### src/rtl/alu_arbiter_if.sv
// Request, ALU and response bus shared between alu_arbiter and its clients.
// The slave modport is the arbiter's view; master is the client/ALU side.
interface alu_arbiter_if #(
  parameter int unsigned WIDTH = 4,
  parameter int unsigned OPW   = 3,
  parameter int unsigned CCRW  = 2
);
  logic             req0_valid;
  logic             req0_ready;
  logic [WIDTH-1:0] req0_a;
  logic [WIDTH-1:0] req0_b;
  logic [OPW-1:0]   req0_op;

  logic             req1_valid;
  logic             req1_ready;
  logic [WIDTH-1:0] req1_a;
  logic [WIDTH-1:0] req1_b;
  logic [OPW-1:0]   req1_op;

  logic [WIDTH-1:0] alu_n1;
  logic [WIDTH-1:0] alu_n2;
  logic [OPW-1:0]   alu_op;
  logic [WIDTH-1:0] alu_result;
  logic [CCRW-1:0]  alu_ccr;

  logic             resp_valid;
  logic             resp_ready;
  logic             resp_id;
  logic [WIDTH-1:0] resp_result;
  logic [CCRW-1:0]  resp_ccr;

  modport slave (
    input  req0_valid, req0_a, req0_b, req0_op,
    input  req1_valid, req1_a, req1_b, req1_op,
    input  alu_result, alu_ccr, resp_ready,
    output req0_ready, req1_ready,
    output alu_n1, alu_n2, alu_op,
    output resp_valid, resp_id, resp_result, resp_ccr
  );

  modport master (
    output req0_valid, req0_a, req0_b, req0_op,
    output req1_valid, req1_a, req1_b, req1_op,
    output alu_result, alu_ccr, resp_ready,
    input  req0_ready, req1_ready,
    input  alu_n1, alu_n2, alu_op,
    input  resp_valid, resp_id, resp_result, resp_ccr
  );
endinterface

### src/rtl/alu_arbiter.sv
// Two-requester arbiter in front of one combinational ALU.
// Round-robin grant in IDLE, registered ALU operands, one settle cycle, captured
// response held until accepted. Define ALU_ARB_STATS_EN to add saturating
// 8-bit per-requester grant counters (grant_cnt0/grant_cnt1).
module alu_arbiter #(
  parameter int unsigned WIDTH = 4,
  parameter int unsigned OPW   = 3,
  parameter int unsigned CCRW  = 2
) (
  input logic           clk,
  input logic           rst,
  alu_arbiter_if.slave  bus
`ifdef ALU_ARB_STATS_EN
  ,
  output logic [7:0]    grant_cnt0,
  output logic [7:0]    grant_cnt1
`endif
);

  typedef enum logic [1:0] {StIdle, StDrive, StCapt, StResp} state_e;

  state_e           state_q;
  logic             ptr_q;
  logic [WIDTH-1:0] n1_q;
  logic [WIDTH-1:0] n2_q;
  logic [OPW-1:0]   op_q;
  logic             id_q;
  logic             resp_valid_q;
  logic             resp_id_q;
  logic [WIDTH-1:0] resp_result_q;
  logic [CCRW-1:0]  resp_ccr_q;
  logic             gnt0;
  logic             gnt1;

  // Grant decision: only in IDLE; the pointer breaks ties when both are valid.
  always_comb begin
    gnt0 = 1'b0;
    gnt1 = 1'b0;
    if (state_q == StIdle) begin
      if (bus.req0_valid && (!bus.req1_valid || !ptr_q)) begin
        gnt0 = 1'b1;
      end else if (bus.req1_valid) begin
        gnt1 = 1'b1;
      end
    end
  end

  assign bus.req0_ready  = gnt0;
  assign bus.req1_ready  = gnt1;
  assign bus.alu_n1      = n1_q;
  assign bus.alu_n2      = n2_q;
  assign bus.alu_op      = op_q;
  assign bus.resp_valid  = resp_valid_q;
  assign bus.resp_id     = resp_id_q;
  assign bus.resp_result = resp_result_q;
  assign bus.resp_ccr    = resp_ccr_q;

  // Sequencer: latch operands on grant, settle, capture ALU outputs, hold response.
  always_ff @(posedge clk or posedge rst) begin
    if (rst) begin
      state_q       <= StIdle;
      ptr_q         <= 1'b0;
      n1_q          <= '0;
      n2_q          <= '0;
      op_q          <= '0;
      id_q          <= 1'b0;
      resp_valid_q  <= 1'b0;
      resp_id_q     <= 1'b0;
      resp_result_q <= '0;
      resp_ccr_q    <= '0;
    end else begin
      case (state_q)
        StIdle: begin
          if (gnt0) begin
            n1_q    <= bus.req0_a;
            n2_q    <= bus.req0_b;
            op_q    <= bus.req0_op;
            id_q    <= 1'b0;
            ptr_q   <= 1'b1;
            state_q <= StDrive;
          end else if (gnt1) begin
            n1_q    <= bus.req1_a;
            n2_q    <= bus.req1_b;
            op_q    <= bus.req1_op;
            id_q    <= 1'b1;
            ptr_q   <= 1'b0;
            state_q <= StDrive;
          end
        end
        StDrive: state_q <= StCapt;
        StCapt: begin
          resp_result_q <= bus.alu_result;
          resp_ccr_q    <= bus.alu_ccr;
          resp_id_q     <= id_q;
          resp_valid_q  <= 1'b1;
          state_q       <= StResp;
        end
        StResp: begin
          if (bus.resp_ready) begin
            resp_valid_q <= 1'b0;
            state_q      <= StIdle;
          end
        end
        default: state_q <= StIdle;
      endcase
    end
  end

`ifdef ALU_ARB_STATS_EN
  logic [7:0] cnt0_q;
  logic [7:0] cnt1_q;

  // Saturating grant counters; they stick at 255 rather than wrap.
  always_ff @(posedge clk or posedge rst) begin
    if (rst) begin
      cnt0_q <= 8'd0;
      cnt1_q <= 8'd0;
    end else begin
      if (gnt0 && (cnt0_q != 8'hFF)) cnt0_q <= cnt0_q + 8'd1;
      if (gnt1 && (cnt1_q != 8'hFF)) cnt1_q <= cnt1_q + 8'd1;
    end
  end

  assign grant_cnt0 = cnt0_q;
  assign grant_cnt1 = cnt1_q;
`endif

endmodule

### src/flat_wrapper.sv
// flat-port wrapper written by rule: the top's interface ports become plain ports
module alu_arbiter_flat 
#(
  parameter int unsigned WIDTH = 4,
  parameter int unsigned OPW   = 3,
  parameter int unsigned CCRW  = 2
)
  (clk, rst, bus_req0_valid, bus_req0_a, bus_req0_b, bus_req0_op, bus_req1_valid, bus_req1_a, bus_req1_b, bus_req1_op, bus_alu_result, bus_alu_ccr, bus_resp_ready, bus_req0_ready, bus_req1_ready, bus_alu_n1, bus_alu_n2, bus_alu_op, bus_resp_valid, bus_resp_id, bus_resp_result, bus_resp_ccr);
  alu_arbiter_if #(.WIDTH(WIDTH), .OPW(OPW), .CCRW(CCRW)) bus_i ();
  input logic clk;
  input logic rst;
  input wire logic [$bits(bus_i.req0_valid)-1:0] bus_req0_valid;
  input wire logic [$bits(bus_i.req0_a)-1:0] bus_req0_a;
  input wire logic [$bits(bus_i.req0_b)-1:0] bus_req0_b;
  input wire logic [$bits(bus_i.req0_op)-1:0] bus_req0_op;
  input wire logic [$bits(bus_i.req1_valid)-1:0] bus_req1_valid;
  input wire logic [$bits(bus_i.req1_a)-1:0] bus_req1_a;
  input wire logic [$bits(bus_i.req1_b)-1:0] bus_req1_b;
  input wire logic [$bits(bus_i.req1_op)-1:0] bus_req1_op;
  input wire logic [$bits(bus_i.alu_result)-1:0] bus_alu_result;
  input wire logic [$bits(bus_i.alu_ccr)-1:0] bus_alu_ccr;
  input wire logic [$bits(bus_i.resp_ready)-1:0] bus_resp_ready;
  output wire logic [$bits(bus_i.req0_ready)-1:0] bus_req0_ready;
  output wire logic [$bits(bus_i.req1_ready)-1:0] bus_req1_ready;
  output wire logic [$bits(bus_i.alu_n1)-1:0] bus_alu_n1;
  output wire logic [$bits(bus_i.alu_n2)-1:0] bus_alu_n2;
  output wire logic [$bits(bus_i.alu_op)-1:0] bus_alu_op;
  output wire logic [$bits(bus_i.resp_valid)-1:0] bus_resp_valid;
  output wire logic [$bits(bus_i.resp_id)-1:0] bus_resp_id;
  output wire logic [$bits(bus_i.resp_result)-1:0] bus_resp_result;
  output wire logic [$bits(bus_i.resp_ccr)-1:0] bus_resp_ccr;
  assign bus_i.req0_valid = bus_req0_valid;
  assign bus_i.req0_a = bus_req0_a;
  assign bus_i.req0_b = bus_req0_b;
  assign bus_i.req0_op = bus_req0_op;
  assign bus_i.req1_valid = bus_req1_valid;
  assign bus_i.req1_a = bus_req1_a;
  assign bus_i.req1_b = bus_req1_b;
  assign bus_i.req1_op = bus_req1_op;
  assign bus_i.alu_result = bus_alu_result;
  assign bus_i.alu_ccr = bus_alu_ccr;
  assign bus_i.resp_ready = bus_resp_ready;
  assign bus_req0_ready = bus_i.req0_ready;
  assign bus_req1_ready = bus_i.req1_ready;
  assign bus_alu_n1 = bus_i.alu_n1;
  assign bus_alu_n2 = bus_i.alu_n2;
  assign bus_alu_op = bus_i.alu_op;
  assign bus_resp_valid = bus_i.resp_valid;
  assign bus_resp_id = bus_i.resp_id;
  assign bus_resp_result = bus_i.resp_result;
  assign bus_resp_ccr = bus_i.resp_ccr;
  alu_arbiter #(.WIDTH(WIDTH), .OPW(OPW), .CCRW(CCRW)) u_core (.clk(clk), .rst(rst), .bus(bus_i));
endmodule
### config.mk
export PLATFORM = ihp-sg13g2
export DESIGN_NAME = alu_arbiter_flat
export DESIGN_NICKNAME = d
export VERILOG_FILES = /design/src/rtl/alu_arbiter_if.sv /design/src/rtl/alu_arbiter.sv /design/src/flat_wrapper.sv
export SDC_FILE = /design/constraint.sdc
export NUM_CORES = 1
export LEC_CHECK = 0
export BUFFER_PORTS_ARGS = -buffer_cell sg13g2_buf_2
export CORE_MARGIN = 25
export CORE_UTILIZATION = 51
export CTS_CLUSTER_SIZE = 8
export DETAILED_ROUTE_END_ITERATION = 6
export PLACE_DENSITY = 0.95
export SYNTH_ARGS = -nofsm -noshare
export SYNTH_HDL_FRONTEND = slang
export SYNTH_SLANG_ARGS = --single-unit
### constraint.sdc
create_clock -name clk -period 1.2 [get_ports clk]
set_input_delay 0.18 -clock clk [delete_from_list [all_inputs] [get_ports clk]]
set_output_delay 0.18 -clock clk [all_outputs]
set_load 0.05 [all_outputs]
==> out/results.ini, run 1 <==
[synth]
yosysSeqAreaShare_pct=55.7
synth_area_per_cell_um2=19.6
syn-num-nets=136
synth_area_um2=2020
yosys-mux-area-fraction_pct=7.18
synth_seq_cells=23
yosys.area_share.simple_pct=22.6
synth_compound_area_share_pct=6.91
synth_comb_area_leader=simple AND/OR/NAND/NOR gates
yosysUniqueCellTypes=19
synthXorXnorAreaFrac_pct=0
netlist_instances=103
yosys_warnings=1

[die]
die_x_um=113
die_h_um=113
die_area_um2=12800
core_area_um2=3770
ios=54
start_util_pct=53.6
rows=16
tap_cells=0

[setup_path]
cp-start-kind=register
critical_path.cell_chain=nor2_2, buf_1, buf_1, nand4_1, nand3_1
slowest_delay_ns=0.23
cp_max_fo=8
rrSetupSlack_ns=0.15
arrival_ns=1.13
reg2reg_depth=5
cp_slowest_cell=dfrbpq_1
critPathRequiredTime_ns=1.28
r2r-end=u_core.bus.alu_op[2]
regToRegStartpoint=u_core.state_q[1]
cpMostUsedCell=buf_1
critPathKind=reg -> reg
worstSetupStartpoint=u_core.state_q[1]
cp-end-kind=register

[sta]
hold_viol=0
min_period_ns=1.05
min_period_over_period_pct=87.8
finalMaxSlewViolations=0
fmax_mhz=949
rsz0062_at_grt=no
relSlewSlack_pct=90.5
clock_skew_ns=0.00432
worst_slew_pin_slew_ns=0.237
fanout_violations=0
finalSetupViolCount=0
tns_ns=0

[clock_tree]
h-tree-depth=2
clk_pin_slew_ns=0.06
cts_setup_buffers=0
insertion_delay_ns=0.19
cts.sinks=23
cts_resized=0
cts_buffer_depth=2
cts_root_buf=buf_2
hold_buffers=0
cts_buffers=5
cts_tree=done

[cells_and_area]
area_growth_pct=24.4
drive_above_1_share_pct=36.5
num_antenna_cells=0
nets=201

[route]
drtIter0Drc=102
drc_errors=0
drtPass1Iterations=4
drtAntennaViolNets=0
routed_wl_um=4970
vias=1051
via_per_inst=6.29
drt-wirelength-per-cell_um=29.8

[pwr]
peakVddDrop_v=0.00671
leakage_nw=93.5
power_mw=3.23
power_density_nw_per_um2=1280

[worst_hold_path]
hp-class=in -> reg
holdPathEnd=u_core.bus.resp_result[1]
hold_start=bus_alu_result[1]
hold_depth=2

[grt]
grt_pass1_wl_um=7530
grt_pass1_vias=1124
overflow=0
antenna_found_initial=0
grt_max_degree=9
grt_usage_pct=5.50

[flow_run]
max-cap-violations=0

[placement]
gp_congestion=0.599
numPortBuffers=53
dpl.hpwl_um=4150

[outcome]
status=complete, no violations

-- state kept, by name (all words and copies together) (netlist names) --
name / cells
u_core.ptr_q: 1
u_core.bus.resp_valid: 1
u_core.bus.alu_n1: 4
u_core.bus.resp_id: 1
u_core.bus.alu_op: 3
u_core.bus.alu_n2: 4
u_core.bus.resp_ccr: 2
u_core.state_q: 2
u_core.id_q: 1
u_core.bus.resp_result: 4
-- power breakdown --
| part | internal [mW] | switching, mW |
|---|---|---|
| Combinational | 0.447 | 0.879 |
| Sequential | 1.53 | 0.133 |
| Clock | 0.0858 | 0.150 |
| Total | 2.06 | 1.16 |
-- worst max-delay path, delay by kind of cell, from the launching register on --
family                 cells  cell delay [ns]
AND/OR/NAND/NOR            3             0.34
buffers and inverters      2             0.36
flip-flops                 1             0.23
-- logic make-up (layout without fill, tap and decap cells) --
| kind of cell | after synthesis | in the layout |
|---|---|---|
| compound gates | 15 | 15 |
| mux | 8 | 8 |
| simple gates | 46 | 46 |
| flops | 23 | 23 |
| buf+inv | 11 | 75 |
-- cell usage after synthesis (all sizes together) --
cell	count	area (um^2)
a21o	1	12.7
a21oi	2	18.1
and2	2	18.1
and3	1	12.7
buf	9	142
dfrbpq	23	1130
inv	2	10.9
mux2	8	145
nand2	3	21.8
nand2b	2	18.1
nand3	11	99.8
nand4	22	240
nor2	2	18.1
nor2b	2	18.1
o21ai	12	109
or2	1	10.9
-- worst max path at each step --
| stage | to | slack [ns] | cells after the start |
|---|---|---|---|
| after global routing | bus_req1_ready | 0.06 | 4 |
| final | u_core.bus.alu_op[2] | 0.15 | 5 |
| after detailed placement | u_core.bus.alu_op[2] | 0.20 | 5 |
| after global placement | u_core.bus.alu_op[0] | 0.27 | 5 |
| after floorplan | bus_req1_ready | 0.21 | 3 |
| after CTS | bus_req1_ready | 0.15 | 4 |
-- layout by cell type (no fill, tap or decap), drive strengths merged --
master,Yosys,final
or2,1,1
dfrbpq,23,23
nand2,3,3
nor2,2,2
a21o,1,1
inv,2,3
and2,2,2
buf,9,72
and3,1,1
mux2,8,8
nor2b,2,2
nand2b,2,2
nand4,22,22
nand3,11,11
a21oi,2,2
o21ai,12,12
-- cell type report --
class | count | area [um^2]
fill | 189 | 1260
sequential | 23 | 1130
multi-input combinational | 69 | 742
timing repair buffer | 67 | 584
clock buffer | 5 | 45.4
inverter | 2 | 10.9
clock inverter | 1 | 5.44
-- metrics by stage --
stage / setup slack (ns) / area (um^2) / cells / utilization [%] / hold slack (ns)
floorplan: 0.209 / 2020 / 103 / - / 0.270
global placement: 0.274 / 2460 / 161 / 65.3 / 0.281
detailed placement: 0.196 / 2460 / 161 / 65.3 / 0.288
CTS: 0.154 / 2510 / 167 / 66.6 / 0.177
global route: 0.0575 / 2510 / 167 / 66.6 / 0.163
finish: 0.146 / 2510 / 167 / 66.6 / 0.177
-- layer usage --
layer	wire, um	vias up	global-route usage [%]
Metal3	2560	40	9.78
Metal4	139	0	0
Metal5	0	-	0
Metal2	2270	480	12.5
Metal1	-	531	-
Note: power is estimated with default switching activity, not from simulation.
==> inputs of run 2 (changes only) <==
CORE_ASPECT_RATIO = 1.1   (was not set)
CORE_UTILIZATION = 26   (was 51)
PLACE_DENSITY = 0.62   (was 0.95)
clock period = 0.91 ns   (was 1.2 ns; I/O delays follow)
==> out/results.ini, run 2 (synthesis results as in run 1) <==
[cells_and_area]
instances_no_fill=179  ; +7.2%
num_antenna_cells=0  ; unchanged
final_common_cell=buf_2
n_fill_cell=497  ; +160%
fin_area_um2=2700  ; +7.5%
area_growth_pct=33.8
drive_above_1_share_pct=42.5  ; +5.9 points
nets=213  ; +6.0%
mostFrequentLayoutCells=57 x buf_2, 22 x nand4_1, 20 x dfrbpq_1, 18 x buf_1, 12 x o21ai_1

[grt]
grt_pass1_vias=1047  ; -6.9%
grt.metal3_usage_pct=6.19  ; -3.6 points
grt_pass1_wl_um=7210  ; -4.3%
grt_usage_pct=3.61  ; -1.9 points
use_metal4_pct=0  ; unchanged
metal2_usage_pct=8.51  ; -4.0 points
antenna_found_initial=0  ; unchanged
overflow=0  ; unchanged
grt_max_degree=9  ; unchanged
busiest_layer=Metal2

[clock_tree]
cts_buffer_depth=2  ; unchanged
cts_buffers=5  ; unchanged
h-tree-depth=2  ; unchanged
insertion_delay_ns=0.19  ; about the same
cts_tree=done
clk_pin_slew_ns=0.04  ; -0.02 ns
cts_root_buf=buf_4
cts.sinks=23  ; unchanged

[route]
routed_wl_um=5190  ; +4.4%
drtAntennaViolNets=0  ; unchanged
drt-wirelength-per-cell_um=29.0  ; -2.6%
drtIter0Drc=17  ; -83%
via_per_inst=5.84  ; -7.1%
drc_errors=0  ; unchanged
vias=1046  ; -0.48%
drtPass1Iterations=4  ; unchanged

[setup_path]
critical_path.cell_chain=nor2_2, and3_2, buf_8
slowest_delay_ns=0.20  ; -0.03 ns
critPathRequiredTime_ns=0.77  ; -0.51 ns
arrival_ns=0.77  ; -0.36 ns
critical_path.top_delay_family=simple AND/OR/NAND/NOR gates
cp_max_fo=5  ; -3
cp-start-kind=register
cp_slowest_cell=dfrbpq_2
path_buf_inv=1  ; -1
critPathKind=reg -> out
cp-end-kind=output pin

[sta]
hold_viol=0  ; unchanged
rsz0062_at_grt=yes
clock_skew_ns=0.00343  ; -0.000891 ns
fanout_violations=0  ; unchanged
min_period_over_period_pct=99.5
finalMaxSlewViolations=0  ; unchanged
finalSetupViolCount=0  ; unchanged
worst_slew_pin_slew_ns=0.195  ; -0.0426 ns
fmax_mhz=1100
min_period_ns=0.905
worst_slack_ns=0.00470  ; -0.141 ns
relSlewSlack_pct=92.2  ; +1.7 points

[placement]
placed_area_um2=2530  ; +2.7%
dpl.hpwl_um=4430  ; +6.7%
dp_cells=167  ; +3.7%
gp_congestion=0.541  ; -9.7%
pre_cts_slack_ns=0.0404  ; -0.155 ns
numPortBuffers=53  ; unchanged

[die]
die_area_um2=19100  ; +50%
ios=54  ; unchanged
rows=24  ; +8
core_area_um2=7580  ; +100%
start_util_pct=26.7  ; -27 points
tap_cells=0  ; unchanged
die_h_um=142  ; +26%
die_x_um=134  ; +19%

[pwr]
power_mw=4.47  ; +39%
power_density_nw_per_um2=1650  ; +29%
peakVddDrop_v=0.0165  ; +150%
leakage_nw=320  ; +240%

[worst_hold_path]
hp-class=in -> reg

[outcome]
status=complete, no violations

[flow_run]
max-cap-violations=0  ; unchanged

## run 2: metrics by stage
stage          util, %  hold slack [ns]  TNS, ns
3_5_place_dp      33.4            0.281        0
2_1_floorplan        -            0.265        0
3_3_place_gp      33.4            0.286        0
5_1_grt           35.7            0.139   -0.182
4_1_cts           35.2            0.141  -0.0103
6_report          35.7            0.143        0
## run 2: where the power goes
part	switching (mW)	internal, mW
Sequential	0.162	2.04
Clock	0.198	0.205
Combinational	1.17	0.690
Total	1.53	2.94
## run 2: final cells by class
cell class | count | area [um^2] | share of cell area, %
multi-input combinational | 69 | 758 | 28.1
timing repair buffer | 79 | 724 | 26.8
inverter | 2 | 10.9 | 0.403
sequential | 23 | 1130 | 41.9
clock buffer | 5 | 72.6 | 2.68
clock inverter | 1 | 5.44 | 0.201
## run 2: what timing repair did
| action | CTS | global route |
|---|---|---|
| pin swaps | 2 | 3 |
| hold buffers | 0 | 0 |
| setup buffers | 2 | 4 |
| endpoints found under the setup margin | 2 | 11 |
| gates resized for setup | 11 | 3 |
## run 2: worst paths after layout
path                                   start                         to  slack [ns]  cells past startpoint
setup reg to reg           u_core.state_q[1]       u_core.bus.alu_n2[3]        0.03                      5
setup / recovery           u_core.state_q[1]             bus_req0_ready       0.005                      3
max in group asynchronous                rst       u_core.bus.alu_op[2]        0.47                      3
min in group asynchronous                rst  u_core.bus.resp_result[3]        0.25                      2
hold reg to reg                  u_core.id_q                u_core.id_q        0.29                      2
hold / removal             bus_alu_result[0]  u_core.bus.resp_result[0]        0.14                      2
## run 2: worst reg2reg max path, stage delays in order (launching register included)
cell,delay [ns]
dfrbpq_2,0.20
nor2_2,0.10
buf_1,0.13
buf_2,0.13
nand4_1,0.14
nand3_1,0.06
## run 2: per-layer routing
metal / wire length [um] / vias up
Metal1: - / 558
Metal3: 2480 / 19
Metal2: 2600 / 469
Metal5: 0 / -
Metal4: 110 / 0
==> inputs of run 3 (changes only) <==
CORE_MARGIN = 24   (was 25)
CTS_CLUSTER_SIZE = 4   (was 8)
==> out/results.ini, run 3 (synthesis results as in run 1) <==
[outcome]
status=complete, no violations

[grt]
grt_pass1_wl_um=7530  ; +4.5%
overflow=0  ; unchanged
grt_pass1_vias=1067  ; +1.9%
grt_max_degree=9  ; unchanged
antenna_found_initial=0  ; unchanged
grt_usage_pct=3.79  ; +0.18 points

[cells_and_area]
drive_above_1_share_pct=42.5  ; +0.083 points
area_growth_pct=37.2
num_antenna_cells=0  ; unchanged
final_common_cell=buf_2
mostFrequentLayoutCells=57 x buf_2, 22 x nand4_1, 21 x dfrbpq_1, 16 x buf_1, 12 x o21ai_1
instances_no_fill=181  ; +1.1%
nets=215  ; +0.94%
fin_area_um2=2770  ; +2.6%
finish.utilization_pct=38.0  ; +2.3 points

[sta]
worst_slack_ns=0.00162  ; -0.00308 ns
finalSetupViolCount=0  ; unchanged
finalMaxSlewViolations=0  ; unchanged
fmax_mhz=1100  ; -0.34%
relSlewSlack_pct=93.3  ; +1.1 points
worst_slew_pin_slew_ns=0.168  ; -0.0270 ns
fanout_violations=0  ; unchanged
tns_ns=0  ; unchanged
min_period_ns=0.908  ; +0.00308 ns
hold_viol=0  ; unchanged
clock_skew_ns=0.00299  ; -0.000439 ns
fin_hold_ws_ns=0.139  ; -0.00471 ns
min_period_over_period_pct=99.8  ; +0.34 points
rsz0062_at_grt=yes

[die]
die_h_um=140  ; -1.4%
die_area_um2=18600  ; -2.9%
tap_cells=0  ; unchanged
start_util_pct=27.7  ; +1.0 points
ios=54  ; unchanged
core_area_um2=7300  ; -3.6%
die_x_um=132  ; -1.5%
rows=23  ; -4.2%

[setup_path]
cp_slowest_cell=dfrbpq_2
critical_path.cell_chain=nor2_2, and3_2, buf_8
critPathKind=reg -> out
cp-end-kind=output pin
critPathRequiredTime_ns=0.77  ; about the same
slowest_delay_ns=0.21  ; about the same
path_buf_inv=1  ; unchanged
cp-start-kind=register
cp_max_fo=6  ; +1
arrival_ns=0.77  ; about the same
rrSetupSlack_ns=0.03  ; about the same
critical_path.top_delay_family=simple AND/OR/NAND/NOR gates

[placement]
placed_area_um2=2550  ; +1.0%
numPortBuffers=53  ; unchanged
dpl.hpwl_um=4370  ; -1.4%
gp_congestion=0.539  ; -0.33%
dp_cells=168  ; +0.60%
pre_cts_slack_ns=0.0741  ; +0.0338 ns

[route]
drtIter0Drc=55  ; +38
via_per_inst=5.64  ; -3.5%
drt-wirelength-per-cell_um=28.7  ; -0.95%
drtPass1Iterations=4  ; unchanged
drc_errors=0  ; unchanged
drtAntennaViolNets=0  ; unchanged
vias=1021  ; -2.4%
routed_wl_um=5200  ; +0.15%

[clock_tree]
h-tree-depth=2  ; unchanged
cts_tree=done
insertion_delay_ns=0.19  ; about the same
clk_pin_slew_ns=0.04  ; about the same
cts_buffer_depth=2  ; unchanged
cts_buffers=5  ; unchanged
cts.sinks=23  ; unchanged
cts_root_buf=buf_4

[flow_run]
max-cap-violations=0  ; unchanged

[worst_hold_path]
hp-class=in -> reg

[pwr]
power_density_nw_per_um2=1650  ; about the same
power_mw=4.59  ; +2.6%
peakVddDrop_v=0.00840  ; -49%
leakage_nw=297  ; -7.2%

==> run 3: repair_timing <==
item                                   CTS  global route
setup buffers                            3             4
endpoints found under the hold margin    0             0
pin swaps                                2             7
hold buffers                             0             0
setup endpoints to repair                2            11
gates resized for setup                  8             9
gates cloned                             0             0
==> run 3: worst paths after layout <==
kind                                    from                        end  depth (start not counted)
min in group asynchronous                rst      u_core.bus.resp_valid                          2
max reg2reg                u_core.state_q[1]       u_core.bus.alu_n2[3]                          6
max in group asynchronous                rst  u_core.bus.resp_result[2]                          3
min reg2reg                      u_core.id_q                u_core.id_q                          2
min                        bus_alu_result[3]  u_core.bus.resp_result[3]                          2
max                        u_core.state_q[1]             bus_req0_ready                          3
==> run 3: where the power goes <==
part | internal [mW] | total (mW) | switching (mW)
Combinational | 0.786 | 1.96 | 1.18
Sequential | 2.04 | 2.21 | 0.171
Clock | 0.206 | 0.415 | 0.209
==> run 3: cell type report <==
cell class / count / area, um^2
inverters: 2 / 10.9
clock buffers: 5 / 72.6
multi-input cells: 69 / 749
repair buffers: 81 / 804
clock inverters: 1 / 5.44
flip-flops and latches: 23 / 1130
fillers: 485 / 4530
==> run 3: layer usage <==
metal / part of all wire (%) / GRT usage, % / vias up / wire, um
Metal1: - / - / 558 / -
Metal2: 53 / 9.21 / 455 / 2730
Metal3: 47 / 6.30 / 8 / 2440
Metal4: 0.46 / 0 / 0 / 24
Metal5: 0 / 0 / - / 0
